--- src/rtl/fsk_pkg.sv ---
// Shared types and constants for the FSK key framer: FSM states, frame
// geometry and the width of the baud counter.
package fsk_pkg;

    typedef enum logic [2:0] {
        IDLE,
        START,
        DATA,
        PARITY,
        STOP
    } fsk_state_t;

    localparam int   FSK_DATA_BITS  = 8;
    localparam logic FSK_IDLE_LEVEL = 1'b1;
    localparam int   FSK_CNT_W      = 24;

endpackage

--- src/rtl/fsk_baud_gen.sv ---
// Baud counter for the key framer. Counts 0..BAUD_DIV-1 and wraps; restart
// forces the count back to zero so a new frame begins on a clean bit boundary.
module fsk_baud_gen
    import fsk_pkg::*;
#(
    parameter int BAUD_DIV = 1000000
) (
    input  logic clk,
    input  logic rst,
    input  logic restart,
    output logic bit_end,
    output logic bit_start
);

    localparam logic [FSK_CNT_W-1:0] LAST     = FSK_CNT_W'(BAUD_DIV - 1);
    localparam logic [FSK_CNT_W-1:0] PRE_LAST = FSK_CNT_W'(BAUD_DIV - 2);

    logic [FSK_CNT_W-1:0] cnt;

    always_ff @(posedge clk) begin
        if (rst || restart) begin
            cnt <= '0;
        end else if (cnt == LAST) begin
            cnt <= '0;
        end else begin
            cnt <= cnt + FSK_CNT_W'(1);
        end
    end

    // Both pulses look one edge ahead so the framer can register its outputs:
    // bit_start: a new bit begins at the next edge; bit_end: the next cycle is a bit's last.
    assign bit_start = restart || (cnt == LAST);
    assign bit_end   = !restart && (cnt == PRE_LAST);

endmodule

--- src/rtl/fsk_key_framer.sv ---
// Serialises bytes into start/data/[parity]/stop frames on the FSK key line.
// Define FSK_FRAMER_PARITY_EN to compile in the even-parity bit.
module fsk_key_framer
    import fsk_pkg::*;
#(
    parameter int BAUD_DIV  = 1000000,
    parameter int STOP_BITS = 1
) (
    input  logic       clk,
    input  logic       rst,
    input  logic [7:0] din,
    input  logic       din_valid,
    output logic       din_ready,
    output logic       key,
    output logic       busy,
    output logic       bit_tick,
    output logic       frame_done
);

    fsk_state_t state, state_next;
    logic       hold_valid;
    logic [7:0] hold_data;
    logic [7:0] shift;
    logic [2:0] bit_idx;
    logic       stop_idx;
    logic       key_next;
    logic       load_shift;
    logic       shift_en;
    logic       stop_adv;
    logic       restart;
    logic       last_stop;
    logic       accept;
    logic       bit_end;
    logic       bit_start;
`ifdef FSK_FRAMER_PARITY_EN
    logic       parity_acc;
`endif

    assign din_ready = !hold_valid;
    assign busy      = (state != IDLE) || hold_valid;
    assign accept    = din_valid && din_ready;
    assign restart   = (state == IDLE) && hold_valid;
    assign last_stop = int'(stop_idx) == STOP_BITS - 1;

    fsk_baud_gen #(.BAUD_DIV(BAUD_DIV)) u_baud (
        .clk       (clk),
        .rst       (rst),
        .restart   (restart),
        .bit_end   (bit_end),
        .bit_start (bit_start)
    );

    // Outside IDLE, bit_start marks the last cycle of the current bit.
    always_comb begin
        state_next = state;
        key_next   = key;
        load_shift = 1'b0;
        shift_en   = 1'b0;
        stop_adv   = 1'b0;
        case (state)
            IDLE: begin
                key_next = FSK_IDLE_LEVEL;
                if (hold_valid) begin
                    state_next = START;
                    load_shift = 1'b1;
                    key_next   = 1'b0;
                end
            end
            START: if (bit_start) begin
                state_next = DATA;
                key_next   = shift[0];
            end
            DATA: if (bit_start) begin
                if (bit_idx == 3'(FSK_DATA_BITS - 1)) begin
`ifdef FSK_FRAMER_PARITY_EN
                    state_next = PARITY;
                    key_next   = parity_acc ^ shift[0];
`else
                    state_next = STOP;
                    key_next   = FSK_IDLE_LEVEL;
`endif
                end else begin
                    shift_en = 1'b1;
                    key_next = shift[1];
                end
            end
`ifdef FSK_FRAMER_PARITY_EN
            PARITY: if (bit_start) begin
                state_next = STOP;
                key_next   = FSK_IDLE_LEVEL;
            end
`endif
            STOP: if (bit_start) begin
                if (!last_stop) begin
                    stop_adv = 1'b1;
                end else if (hold_valid) begin
                    state_next = START;
                    load_shift = 1'b1;
                    key_next   = 1'b0;
                end else begin
                    state_next = IDLE;
                end
            end
            default: state_next = IDLE;
        endcase
    end

    always_ff @(posedge clk) begin
        if (rst) begin
            state      <= IDLE;
            key        <= FSK_IDLE_LEVEL;
            hold_valid <= 1'b0;
            bit_tick   <= 1'b0;
            frame_done <= 1'b0;
            bit_idx    <= '0;
            stop_idx   <= 1'b0;
        end else begin
            state      <= state_next;
            key        <= key_next;
            bit_tick   <= bit_start && (state_next != IDLE);
            frame_done <= bit_end && (state == STOP) && last_stop;
            if (accept) begin
                hold_valid <= 1'b1;
            end else if (load_shift) begin
                hold_valid <= 1'b0;
            end
            if (load_shift) begin
                bit_idx  <= '0;
                stop_idx <= 1'b0;
            end else begin
                if (shift_en) bit_idx  <= bit_idx + 3'd1;
                if (stop_adv) stop_idx <= 1'b1;
            end
        end
    end

`ifdef FSK_FRAMER_PARITY_EN
    always_ff @(posedge clk) begin
        if (rst || load_shift) begin
            parity_acc <= 1'b0;
        end else if (state == DATA && bit_start) begin
            parity_acc <= parity_acc ^ shift[0];
        end
    end
`endif

    // NOTE: byte registers carry no reset; they are only observed while hold_valid or the FSM qualifies them.
    always_ff @(posedge clk) begin
        if (accept) hold_data <= din;
        if (load_shift) begin
            shift <= hold_data;
        end else if (shift_en) begin
            shift <= shift >> 1;
        end
    end

endmodule

--- config.mk ---
export PLATFORM = ihp-sg13g2
export DESIGN_NAME = fsk_key_framer
export DESIGN_NICKNAME = d
export VERILOG_FILES = /design/src/rtl/fsk_pkg.sv /design/src/rtl/fsk_baud_gen.sv /design/src/rtl/fsk_key_framer.sv
export SDC_FILE = /design/constraint.sdc
export NUM_CORES = 1
export LEC_CHECK = 0
export BUFFER_PORTS_ARGS = -buffer_cell sg13g2_buf_4
export CORE_ASPECT_RATIO = 1.25
export CORE_MARGIN = 25
export CORE_UTILIZATION = 35
export DETAILED_ROUTE_END_ITERATION = 8
export MAX_ROUTING_LAYER = Metal4
export PLACE_DENSITY = 0.49
export SLEW_MARGIN = 20
export SYNTH_ARGS = -nofsm -noshare
export SYNTH_HDL_FRONTEND = slang
export SYNTH_SLANG_ARGS = --single-unit
--- constraint.sdc ---
create_clock -name clk -period 2.3 [get_ports clk]
set_clock_uncertainty 0.05 [all_clocks]
set_input_delay 0.115 -clock clk [delete_from_list [all_inputs] [get_ports clk]]
set_output_delay 0.115 -clock clk [all_outputs]
set_load 0.01 [all_outputs]
==> flow_summary_export.csv, run 1 <==
group,metric,value,unit
placement,place.detailed.hpwl,5.11,mm
drt,length_of_the_first_detailed_routing_pass_in_iterations,4,
min_path,hold_path_depth,2,
critical_path,critical_path.reg2reg.startpoint,"u_baud.cnt[9]$_SDFF_PP0_",
timing,maxClockFrequency,575,MHz
floorplan,placement_rows,33,
floorplan,boundaryPins,16,
placement,buffer_ports.inserted,15,
timing,final_period_minus_worst_setup_slack,1.74,ns
power,combPwrFrac,8.6,%
drt,wl,6.78,mm
timing,maxSlewHeadroom,81.8,%
grt,number_of_antenna_violations_at_the_first_check_in_global_routing,0,
drt,drt_first_iter_violations,65,
logic_synthesis,synth-warning-count,1,
cells_and_area,layout-drive-gt1-share,9.82,%
clocking,worst_skew_pair.late_latency,0.24,ns
floorplan,tapcells,0,
clocking,post_cts.resized_instances,0,
timing,timing.final.max_slew_violations,0,
power,power_per_standard_cell_area,331,nW/um2
timing,pins_over_their_fanout_limit,0,
placement,numPlacedInstances,313,
power,p_switching,281,uW
min_path,hold_class,"in -> reg",
status,outcome,"finished, final reports clean",
logic_synthesis,synth.cell_area,4630,um2
drt,routed_wire_length_per_instance,20.2,um
power,power.leakage,0.472,uW
logic_synthesis,postSynthAreaPerCell,18.7,um2
timing,unrepaired_setup_endpoints_after_global_routing,"no",
clocking,cts_htree_levels,3,
cells_and_area,fin_nets,344,
grt,gr-total-overflow,0,
critical_path,cp.arrival,1.81,ns
drt,dr_total_vias,1764,
logic_synthesis,dominantRegCellSynth,"sg13g2_dfrbpq_1",
critical_path,crit_path_end_kind,"flip-flop",
grt,grt_first_pass_wirelength,11.4,mm
timing,fin_setup_tns,0,ns
drt,dr_wl_metal3,2.93,mm
cells_and_area,area.growth.synth_to_final,19.0,%
clocking,ctsLongestPathBuffers,2,
timing,timing_hold_violations_final,0,
placement,finalWeightedCongestion,0.564,
timing,finalCritPeriodShare,75.6,%
drt,route.antenna.remaining_nets,0,
clocking,clock_pin_slew_of_the_registers_on_the_worst_case_setup_and_hold_paths,0.05,ns
power,max-vdd-ir-drop,2010,uV
logic_synthesis,ys_seq_elements,51,
logic_synthesis,synth_sequential_area_ratio,54.0,%
grt,first_global_vias,1954,
floorplan,die-width,153,um
power,seq_power_share,72.6,%
clocking,buffer_type_at_the_clock_tree_root,"sg13g2_buf_4",
grt,overall_track_demand_over_capacity_in_global_routing,5.19,%
critical_path,critical_path.reg2reg.endpoint,"shift[1]$_DFFE_PP_",
drt,avgViaCountPerCell,5.25,
floorplan,fp.dieArea,27300,um2
critical_path,required_time_at_the_worst_slack_endpoint,2.37,ns
critical_path,ff_to_ff_path_depth,7,
critical_path,critPathLaunchType,"flip-flop",
power,power.total,1820,uW
drt,metal4RoutedLength,84,um
min_path,hold_path.startpoint,"din[6]",
drt,remaining_drc_errors,0,
critical_path,reg2reg_slack,0.56,ns
floorplan,initial_utilization,36.3,%
critical_path,timing_worst_setup_path_type,"reg -> reg",
timing,max_slew.worst_pin.slew,0.456,ns
critical_path,critical_path.max_fanout,8,
clocking,cts_tree,"done",
drt,routedLengthmetal2,3.76,mm
run,max_capacitance_violation_count,0,
grt,largest_net_degree_at_the_start_of_global_routing,9,
cells_and_area,layout.cell_area.non_filler,5510,um2
floorplan,core_region_area,12800,um2
min_path,endpoint_with_the_worst_hold_slack,"hold_data[6]$_DFFE_PP_",
power,power.switching_fraction,15.4,%
logic_synthesis,post_synth_num_cell_types,33,
power,power.clock.fraction,18.8,%
cells_and_area,postLayoutCoreUtil,43.2,%
clocking,cts.sink_count,51,
cells_and_area,finish.cell_count_without_fillers,336,
timing,setup_violations,0,
placement,placement.cell_area,5200,um2
logic_synthesis,synthesis.instances,247,
cells_and_area,insertedDiodeCount,0,
floorplan,die_h,179,um
clocking,tritoncts.num_buffers,9,
power,cellInternalPower,1540,uW
state kept, by name, indices dropped and copies added (netlist names):
register and cells:
shift 8, key 1, bit_tick 1, stop_idx 1
u_baud.cnt 24, hold_valid 1, hold_data 8, state 3
bit_idx 3, frame_done 1
cell families (layout without fill, tap and decap cells):
family                    after synthesis  count (layout)  share of synthesized area [%]
AOI/OAI and AO/OA                      18              18                           3.80
muxes                                  23              23                           9.02
buffers and inverters                  15              54                           2.27
and+or+nand+nor                       115             115                           23.2
other                                   1              51                          0.157
xor gates and xnor gates               24              24                           7.53
DFF                                    51              51                           54.0
metal layers:
| layer | track usage [%] | vias up | share of wire, % |
|---|---|---|---|
| Metal5 | - | - | 0 |
| Metal1 | - | 1011 | - |
| Metal4 | 0 | 0 | 1.2 |
| Metal2 | 9.65 | 743 | 56 |
| Metal3 | 5.73 | 10 | 43 |
how the worst max path moves through the flow:
stage,startpoint,end,cells past startpoint
2_1_floorplan,u_baud.cnt[0]$_SDFF_PP0_,u_baud.cnt[23]$_SDFF_PP0_,6
3_3_place_gp,u_baud.cnt[9]$_SDFF_PP0_,shift[5]$_DFFE_PP_,7
3_5_place_dp,u_baud.cnt[9]$_SDFF_PP0_,shift[6]$_DFFE_PP_,7
4_1_cts,u_baud.cnt[16]$_SDFF_PP0_,shift[5]$_DFFE_PP_,6
5_1_grt,u_baud.cnt[9]$_SDFF_PP0_,shift[1]$_DFFE_PP_,7
6_report,u_baud.cnt[9]$_SDFF_PP0_,shift[1]$_DFFE_PP_,7
cells in the mapped netlist (3+ instances only):
| library cell | instances | area (um2) |
|---|---|---|
| sg13g2_dfrbpq_1 | 51 | 2500 |
| sg13g2_nor2_1 | 38 | 276 |
| sg13g2_mux2_1 | 23 | 417 |
| sg13g2_nand2_1 | 15 | 109 |
| sg13g2_xor2_1 | 14 | 203 |
| sg13g2_nand4_1 | 12 | 131 |
| sg13g2_a21oi_1 | 10 | 90.7 |
| sg13g2_xnor2_1 | 10 | 145 |
| sg13g2_inv_1 | 9 | 49.0 |
| sg13g2_nand3_1 | 7 | 63.5 |
| sg13g2_nor2b_1 | 7 | 63.5 |
| sg13g2_and2_1 | 5 | 45.4 |
| sg13g2_o21ai_1 | 5 | 45.4 |
| sg13g2_nor3_1 | 4 | 36.3 |
| sg13g2_or2_1 | 4 | 36.3 |
| sg13g2_and3_1 | 3 | 38.1 |
| sg13g2_buf_2 | 3 | 27.2 |
| sg13g2_nand2b_1 | 3 | 27.2 |
| sg13g2_nor3_2 | 3 | 49.0 |
area by class of cell:
class | instances | area, um2
Fill cell | 786 | 7240
Sequential cell | 51 | 2500
Multi-Input combinational cell | 180 | 2020
Timing Repair Buffer | 31 | 415
Tie cell | 51 | 370
Clock buffer | 9 | 131
Inverter | 9 | 49.0
Clock inverter | 5 | 27.2
power by group through the flow:
stage	clock network (uW)	logic [uW]	registers (uW)
after floorplan	0	115	1330
after global placement	0	148	1340
after detailed placement	0	147	1340
after CTS	362	151	1320
after global routing	398	177	1330
final	343	157	1320
per-stage QoR:
stage / hold slack [ns] / worst slack (ns)
global route: 0.000522 / 0.396
CTS: 0.00401 / 0.537
global placement: 0.238 / 0.555
detailed placement: 0.238 / 0.564
floorplan: 0.123 / 0.867
finish: 0.0212 / 0.560
cell usage in the layout (no fill, tap or decap), types with 4 or more instances in the layout:
master	n
sg13g2_dfrbpq_1	51
sg13g2_tiehi	51
sg13g2_nor2_1	38
sg13g2_buf_4	24
sg13g2_mux2_1	23
sg13g2_nand2_1	15
sg13g2_inv_1	14
sg13g2_xor2_1	14
sg13g2_nand4_1	12
sg13g2_a21oi_1	10
sg13g2_xnor2_1	10
sg13g2_dlygate4sd3_1	9
sg13g2_nor2b_1	7
sg13g2_nand3_1	7
sg13g2_buf_1	7
sg13g2_and2_1	5
sg13g2_o21ai_1	5
sg13g2_nor3_1	4
sg13g2_or2_1	4
critical path, cell delays in order (launching register included):
cell	delay (ns)
sg13g2_dfrbpq_1	0.23
sg13g2_nor2b_1	0.18
sg13g2_nand4_1	0.33
sg13g2_nor3_2	0.22
sg13g2_nand3_1	0.13
sg13g2_buf_1	0.20
sg13g2_mux2_1	0.17
sg13g2_mux2_1	0.11
repair_timing:
item	CTS	global route
hold endpoints to repair	4	7
endpoints found under the setup margin	0	0
hold buffers	2	7
setup buffers	0	0
(Power assumes the default switching activity.)
==> run 2: changes to the inputs <==
--- a/config.mk
+++ b/config.mk
@@ -5,13 +5,14 @@
 export SDC_FILE = /design/constraint.sdc
 export NUM_CORES = 1
 export LEC_CHECK = 0
+export ABC_AREA = 1
 export BUFFER_PORTS_ARGS = -buffer_cell sg13g2_buf_4
 export CORE_ASPECT_RATIO = 1.25
 export CORE_MARGIN = 25
 export CORE_UTILIZATION = 35
 export DETAILED_ROUTE_END_ITERATION = 8
 export MAX_ROUTING_LAYER = Metal4
-export PLACE_DENSITY = 0.49
+export PLACE_DENSITY = 0.51
 export SLEW_MARGIN = 20
 export SYNTH_ARGS = -nofsm -noshare
 export SYNTH_HDL_FRONTEND = slang
==> constraint.sdc (replaced) <==
create_clock -name clk -period 1.6 [get_ports clk]
set_clock_uncertainty 0.05 [all_clocks]
set_input_delay 0.08 -clock clk [delete_from_list [all_inputs] [get_ports clk]]
set_output_delay 0.08 -clock clk [all_outputs]
set_load 0.01 [all_outputs]
==> run 2 against run 1 <==
Net effect:
- core utilization grew 3.2 points
- combinational power grew 71%
- first-iteration DRC count is 11% lower
- worst setup slack lost 0.53 ns
- clock power rose by 46%
- worst hold slack better by 0.0057 ns
- critical path depth increased by 3
- fmax increased by 11%
- non-clock buffer count rose by 21
- via count grew 8.4%
- die area shrank 2.9%
- synthesized cell count up 15%
==> flow_summary_export.csv, run 2 <==
group,metric,value,unit
timing,unrepaired_setup_endpoints_after_global_routing,"yes",
drt,route.antenna.remaining_nets,0,
cells_and_area,multi_input_area,1680,um2
clocking,buffer_type_at_the_clock_tree_root,"sg13g2_buf_4",
grt,number_of_antenna_violations_at_the_first_check_in_global_routing,0,
clocking,ctsLongestPathBuffers,2,
clocking,cts.sink_count,51,
cells_and_area,biggestRegsByFlops,"u_baud.cnt: 24 flops, hold_data: 8 flops, shift: 8 flops",
drt,drt_first_iter_violations,58,
cells_and_area,filler_cell_count,761,
power,power.leakage,0.422,uW
power,max-vdd-ir-drop,4350,uV
timing,maxSlewHeadroom,91.8,%
cells_and_area,insertedDiodeCount,0,
logic_synthesis,synth.largest_area_cell,"sg13g2_dfrbpq_1",
logic_synthesis,ys_seq_elements,51,
timing,setup_violations,0,
logic_synthesis,synth.area.top_cells,"sg13g2_dfrbpq_1 56%, sg13g2_nor2_1 6.7%, sg13g2_inv_1 6.5%",
floorplan,die_h,176,um
clocking,worst_skew_pair.late_latency,0.24,ns
drt,avgViaCountPerCell,4.86,
drt,routed_wire_length_per_instance,17.1,um
logic_synthesis,synth.top_cells.by_count,"53 x sg13g2_inv_1, 51 x sg13g2_dfrbpq_1, 41 x sg13g2_nor2_1",
cells_and_area,seqCellArea,2510,um2
timing,final_period_minus_worst_setup_slack,1.57,ns
floorplan,boundaryPins,16,
min_path,hold_path.startpoint,"din_valid",
critical_path,critPathLaunchType,"flip-flop",
floorplan,tapcells,0,
drt,remaining_drc_errors,0,
clocking,cts_htree_levels,3,
critical_path,critical_path.max_fanout,5,
logic_synthesis,synth.cell_area,4430,um2
placement,buffer_ports.inserted,15,
logic_synthesis,synth.top_cell.area_share,56.3,%
critical_path,crit_path_start,"u_baud.cnt[0]$_SDFF_PP0_",
cells_and_area,layout_commonest_cell,"sg13g2_inv_1",
placement,finalWeightedCongestion,0.553,
grt,grt_first_pass_wirelength,11.0,mm
drt,dr_total_vias,1913,
timing,timing.final.max_slew_violations,0,
timing,maxClockFrequency,636,MHz
logic_synthesis,synth_sequential_area_ratio,56.3,%
floorplan,fp.dieArea,26500,um2
critical_path,critical_path.reg2reg.startpoint,"u_baud.cnt[0]$_SDFF_PP0_",
grt,largest_net_degree_at_the_start_of_global_routing,9,
grt,overall_track_demand_over_capacity_in_global_routing,5.16,%
clocking,clock_pin_slew_of_the_registers_on_the_worst_case_setup_and_hold_paths,0.05,ns
logic_synthesis,synth-warning-count,1,
drt,wl,6.74,mm
floorplan,placement_rows,32,
drt,length_of_the_first_detailed_routing_pass_in_iterations,4,
timing,pins_over_their_fanout_limit,0,
clocking,tritoncts.num_buffers,9,
logic_synthesis,dominantRegCellSynth,"sg13g2_dfrbpq_1",
status,outcome,"finished, final reports clean",
cells_and_area,layout-drive-gt1-share,17.3,%
drt,dr_wl_metal3,2.60,mm
cells_and_area,largest_reg_flops,24,
timing,timing_hold_violations_final,0,
logic_synthesis,postSynthAreaPerCell,15.7,um2
drt,metal4RoutedLength,100,um
cells_and_area,fin_nets,402,
run,max_capacitance_violation_count,0,
critical_path,crit_path_end_kind,"flip-flop",
drt,routedLengthmetal2,4.04,mm
clocking,cts_tree,"done",
min_path,hold_class,"in -> reg",
cells_and_area,max_flop_register,"u_baud.cnt",
logic_synthesis,synthesis.instances,283,
power,power_per_standard_cell_area,486,nW/um2
critical_path,cp.arrival,1.64,ns
timing,max_slew.worst_pin.slew,0.205,ns
floorplan,core_region_area,12100,um2
logic_synthesis,post-synth-top-count-cell,"sg13g2_inv_1",
critical_path,required_time_at_the_worst_slack_endpoint,1.67,ns
placement,place.detailed.hpwl,4.98,mm
cells_and_area,area.growth.synth_to_final,26.3,%
logic_synthesis,post_synth_num_cell_types,28,
timing,finalCritPeriodShare,98.3,%
cells_and_area,most-common-layout-cells,"56 x sg13g2_inv_1, 51 x sg13g2_tiehi, 46 x sg13g2_dfrbpq_1",
placement,placement.setup.worst_slack,0.0345,ns
cells_and_area,postLayoutCoreUtil,46.4,%
floorplan,initial_utilization,36.7,%
critical_path,timing_worst_setup_path_type,"reg -> reg",
floorplan,die-width,151,um
grt,gr-total-overflow,0,
timing,setup_slack,0.0268,ns
grt,first_global_vias,1952,
==> run 2: cell count changes after synthesis, sizes merged, moves of 3 or more <==
cell | previous run | this run
a21oi | 10 | 18
a22oi | 1 | 8
and2 | 5 | 1
and4 | 3 | 0
inv | 9 | 54
mux2 | 23 | 6
nand2 | 15 | 38
nand4 | 12 | 6
nor2 | 40 | 43
nor2b | 7 | 3
nor3 | 7 | 27
or2 | 4 | 0
xnor2 | 10 | 1
xor2 | 14 | 1
==> run 2: layer usage <==
metal / vias up / track usage, % / part of all wire [%]
Metal5: - / - / 0
Metal2: 778 / 9.96 / 60
Metal4: 0 / 0 / 1.5
Metal3: 16 / 5.44 / 39
Metal1: 1119 / - / -
==> run 2: logic make-up (layout without fill, tap and decap cells) <==
kind of cell              Yosys count  count (layout)  synth area share (%)
DFF                                51              51                  56.3
buffers and inverters              59             120                  7.61
muxes                               6               6                  2.46
AOI/OAI and AO/OA                  32              32                  7.11
other                               1              51                 0.164
xor gates and xnor gates            2               2                 0.655
and+or+nand+nor                   132             132                  25.7
==> run 2: through the flow <==
step                      instance area [um2]  instances  TNS [ns]  power [uW]  hold slack, ns
after floorplan                          4800        333         0        2130           0.144
after global placement                   5100        358         0        2220           0.209
after detailed placement                 5100        358         0        2220           0.212
after CTS                                5400        381         0        2740          0.0141
after global routing                     5600        394    -0.708        2850          0.0200
final                                    5600        394         0        2720          0.0269
==> run 2: worst paths after layout <==
check,endpoint,slack (ns),depth (start not counted)
worst max-delay path,u_baud.cnt[23]$_SDFF_PP0_,0.03,10
worst min register to register,u_baud.cnt[0]$_SDFF_PP0_,0.23,1
worst min-delay path,hold_valid$_SDFFE_PP0P_,0.03,3
worst max register to register,u_baud.cnt[23]$_SDFF_PP0_,0.03,10
==> run 2: what timing repair did <==
action / in CTS / in global routing
gates resized for setup: 0 / 25
endpoints found under the setup margin: 0 / 20
hold buffers: 9 / 0
endpoints found under the hold margin: 13 / 0
setup buffers: 0 / 13
==> run 2: where the power goes <==
group	total [uW]	internal [uW]	switching [uW]
Clock	500	217	283
Combinational	268	131	137
Sequential	1950	1900	48.8
Total	2720	2250	469
==> run 2: worst max-delay path, stage by stage (launching register included) <==
cell	delay (ns)
sg13g2_dfrbpq_2	0.21
sg13g2_nand2_2	0.06
sg13g2_nor2_2	0.11
sg13g2_nand4_1	0.19
sg13g2_nor3_2	0.14
sg13g2_nand4_1	0.16
sg13g2_nor3_2	0.18
sg13g2_nand4_1	0.20
sg13g2_nand2_1	0.06
sg13g2_nand2_1	0.05
sg13g2_nor2_1	0.05
==> run 2: area by class of cell <==
class                   instances  area share, %
clock buffers                   9           2.33
clock inverters                 5          0.486
inverters                      54           5.35
multi-input cells             172           29.9
flip-flops and latches         51           44.8
tie cells                      51           6.61
repair buffers                 52           10.5
==> run 3: changes to the inputs <==
--- a/config.mk
+++ b/config.mk
@@ -11,9 +11,11 @@
 export CORE_MARGIN = 25
 export CORE_UTILIZATION = 35
 export DETAILED_ROUTE_END_ITERATION = 8
+export GPL_TIMING_DRIVEN = 0
 export MAX_ROUTING_LAYER = Metal4
 export PLACE_DENSITY = 0.51
 export SLEW_MARGIN = 20
 export SYNTH_ARGS = -nofsm -noshare
 export SYNTH_HDL_FRONTEND = slang
+export SYNTH_HIERARCHICAL = 1
 export SYNTH_SLANG_ARGS = --single-unit
==> run 3 against run 2 <==
Net effect:
- count of clock-buffer cells in the layout rose by 2
- global-route usage increased by 0.25 points
- largest power group unchanged
- wire length grew 4.1%
- cell area rose by 1.9%
- first-iteration DRC count up 76%
==> flow_summary_export.csv, run 3 <==
group,metric,value,unit
floorplan,boundaryPins,16,
floorplan,fp.dieArea,26400,um2
cells_and_area,area.growth.synth_to_final,29.4,%
drt,remaining_drc_errors,0,
drt,route.antenna.remaining_nets,0,
min_path,hold_class,"reg -> reg",
grt,first_global_vias,1999,
floorplan,die_h,176,um
status,outcome,"finished, final reports clean",
critical_path,crit_path_end_kind,"flip-flop",
cells_and_area,largest_reg_flops,24,
cells_and_area,finish.cell_count_without_fillers,394,
critical_path,crit_path_cell_trace,"nand2_2, nor2_2, nand4_1, buf_2, nor3_2, nand3_1, nor3_2, nand3_1, nor3_2, buf_1, o21ai_1, nor2_1",
run,max_capacitance_violation_count,0,
cells_and_area,fin_nets,400,
logic_synthesis,synth_mux_area_share,2.88,%
timing,maxSlewHeadroom,89.8,%
drt,wl,7.02,mm
cells_and_area,filler_cell_count,742,
cells_and_area,postLayoutCoreUtil,47.3,%
critical_path,slowest_delay,0.20,ns
min_path,hold_path_depth,2,
power,max-vdd-ir-drop,8870,uV
floorplan,placement_rows,32,
timing,pins_over_their_fanout_limit,0,
placement,finalWeightedCongestion,0.557,
placement,placement.setup.worst_slack,-0.329,ns
critical_path,cp.buffers_inverters,2,
logic_synthesis,postSynthAreaPerCell,16.0,um2
logic_synthesis,synth_sequential_area_ratio,56.6,%
logic_synthesis,synth.top_cells.by_count,"51 x sg13g2_dfrbpq_1, 47 x sg13g2_nand2_1, 41 x sg13g2_nor2_1",
critical_path,cp.arrival,1.64,ns
grt,largest_net_degree_at_the_start_of_global_routing,9,
placement,numPlacedInstances,343,
placement,buffer_ports.inserted,15,
logic_synthesis,post-synth-top-count-cell,"sg13g2_dfrbpq_1",
logic_synthesis,dominantRegCellSynth,"sg13g2_dfrbpq_1",
grt,overall_track_demand_over_capacity_in_global_routing,5.41,%
drt,drt_first_iter_violations,102,
timing,maxClockFrequency,636,MHz
logic_synthesis,synth_comb_area_leader,"simple AND/OR/NAND/NOR gates",
cells_and_area,layout_commonest_cell,"sg13g2_tiehi",
clocking,cts.sink_count,51,
cells_and_area,biggestRegsByFlops,"u_baud/cnt: 24 flops, hold_data: 8 flops, shift: 8 flops",
cells_and_area,multi_input_area,1750,um2
floorplan,core_region_area,12100,um2
timing,max_slew.worst_pin.slew,0.255,ns
drt,routed_wire_length_per_instance,17.8,um
clocking,clock_pin_slew_of_the_registers_on_the_worst_case_setup_and_hold_paths,0.05,ns
clocking,cts_htree_levels,3,
clocking,cts_tree,"done",
power,power.leakage,0.420,uW
cells_and_area,layout-drive-gt1-share,20.3,%
cells_and_area,max_flop_register,"u_baud/cnt",
clocking,ctsLongestPathBuffers,2,
drt,avgViaCountPerCell,4.91,
logic_synthesis,yosys.area_share.simple,31.3,%
logic_synthesis,synth-compound-area-share,3.12,%
logic_synthesis,synth.top_cell.area_share,56.6,%
critical_path,critical-path-top-delay-family,"simple AND/OR/NAND/NOR gates",
clocking,tritoncts.num_buffers,9,
grt,gr-total-overflow,0,
critical_path,ff_to_ff_path_depth,12,
timing,timing.final.max_slew_violations,0,
logic_synthesis,post_synth_num_cell_types,26,
critical_path,critical_path_cell_count,12,
grt,number_of_antenna_violations_at_the_first_check_in_global_routing,0,
power,power_per_standard_cell_area,483,nW/um2
timing,setup_slack,0.0284,ns
critical_path,critical_path.max_fanout,5,
timing,timing_hold_violations_final,0,
timing,finalCritPeriodShare,98.2,%
logic_synthesis,synth.area.top_cells,"sg13g2_dfrbpq_1 57%, sg13g2_nand2_1 7.7%, sg13g2_nor2_1 6.7%",
critical_path,cell_repeated_most_along_the_worst_path,"sg13g2_nor3_2",
critical_path,crit_path_top_delay_cell,"sg13g2_dfrbpq_2",
drt,dr_total_vias,1936,
logic_synthesis,synth.largest_area_cell,"sg13g2_dfrbpq_1",
cells_and_area,seqCellArea,2510,um2
logic_synthesis,synth.cell_area,4410,um2
cells_and_area,most-common-layout-cells,"51 x sg13g2_tiehi, 46 x sg13g2_dfrbpq_1, 43 x sg13g2_nand2_1",
critical_path,required_time_at_the_worst_slack_endpoint,1.67,ns
logic_synthesis,synthesis.instances,275,
critical_path,timing_worst_setup_path_type,"reg -> reg",
logic_synthesis,synth-warning-count,4,
timing,final_period_minus_worst_setup_slack,1.57,ns
timing,setup_violations,0,
timing,fin_setup_tns,0,ns
logic_synthesis,synth-xor-area-share,0.658,%
floorplan,initial_utilization,36.5,%
logic_synthesis,ys_seq_elements,51,
placement,place.detailed.hpwl,5.04,mm
critical_path,critPathLaunchType,"flip-flop",
floorplan,die-width,150,um
floorplan,tapcells,0,
timing,unrepaired_setup_endpoints_after_global_routing,"yes",
drt,length_of_the_first_detailed_routing_pass_in_iterations,4,
placement,placement.cell_area,5020,um2
cells_and_area,layout.cell_area.non_filler,5710,um2
grt,grt_first_pass_wirelength,11.6,mm
clocking,buffer_type_at_the_clock_tree_root,"sg13g2_buf_4",
clocking,worst_skew_pair.late_latency,0.24,ns
cells_and_area,insertedDiodeCount,0,
==> run 3: cell types whose count changed in the layout (fill, tap and decap cells not counted), moves of 8 or more <==
cell,previous run,this run
sg13g2_a21oi_1,14,6
sg13g2_nand3_1,8,17
sg13g2_inv_1,56,33
sg13g2_nand2_1,28,43
==> run 3: timing repair <==
| item | 4_1_cts | 5_1_grt |
|---|---|---|
| hold buffers | 10 | 0 |
| pin swaps | 15 | 8 |
| setup endpoints to repair | 35 | 36 |
| setup buffers | 21 | 7 |
| hold endpoints to repair | 12 | 0 |
| gates resized for setup | 11 | 22 |
==> run 3: path summary, 6_finish.rpt <==
| path | startpoint | to | slack, ns |
|---|---|---|---|
| setup / recovery | u_baud/cnt[0]$_SDFF_PP0_ | u_baud/cnt[21]$_SDFF_PP0_ | 0.03 |
| hold / removal | stop_idx$_SDFFE_PP0P_ | stop_idx$_SDFFE_PP0P_ | 0.24 |
| setup reg to reg | u_baud/cnt[0]$_SDFF_PP0_ | u_baud/cnt[21]$_SDFF_PP0_ | 0.03 |
| hold reg to reg | stop_idx$_SDFFE_PP0P_ | stop_idx$_SDFFE_PP0P_ | 0.24 |
==> run 3: layout make-up <==
| cell class | count | area share (%) |
|---|---|---|
| Buffer | 2 | 0.826 |
| Clock buffer | 11 | 2.54 |
| Clock inverter | 5 | 0.477 |
| Inverter | 36 | 3.75 |
| Multi-Input combinational cell | 184 | 30.7 |
| Sequential cell | 51 | 43.9 |
| Tie cell | 51 | 6.48 |
| Timing Repair Buffer | 54 | 11.3 |
==> run 3: worst min-delay path: cells and delay by family, from the launching register on <==
| family | cells | cell delay [ns] |
|---|---|---|
| flops | 1 | 0.18 |
| buf+inv | 1 | 0.04 |
| simple gates | 1 | 0.04 |
==> run 3: routing by layer <==
layer	wire [um]	track usage [%]	part of all wire [%]
Metal5	0	-	0
Metal4	128	0	1.8
Metal3	2790	5.73	40
Metal2	4100	10.4	58
==> run 3: kinds of logic after synthesis <==
group	count (synthesis)
buf+inv	38
flops	51
other cells	2
simple gates	161
compound gates	14
xor+xnor	2
mux	7
==> run 3: metrics by stage <==
| step | hold WS [ns] | power [uW] |
|---|---|---|
| 4_1_cts | 0.246 | 2770 |
| 6_report | 0.240 | 2760 |
| 3_5_place_dp | 0.180 | 2220 |
| 5_1_grt | 0.258 | 2880 |
| 2_1_floorplan | 0.0827 | 2130 |
| 3_3_place_gp | 0.180 | 2210 |
==> run 3: power by group <==
group / total (uW) / internal, uW / switching [uW]
sequential: 1950 / 1900 / 49.8
clock: 521 / 231 / 290
combinational: 289 / 147 / 142
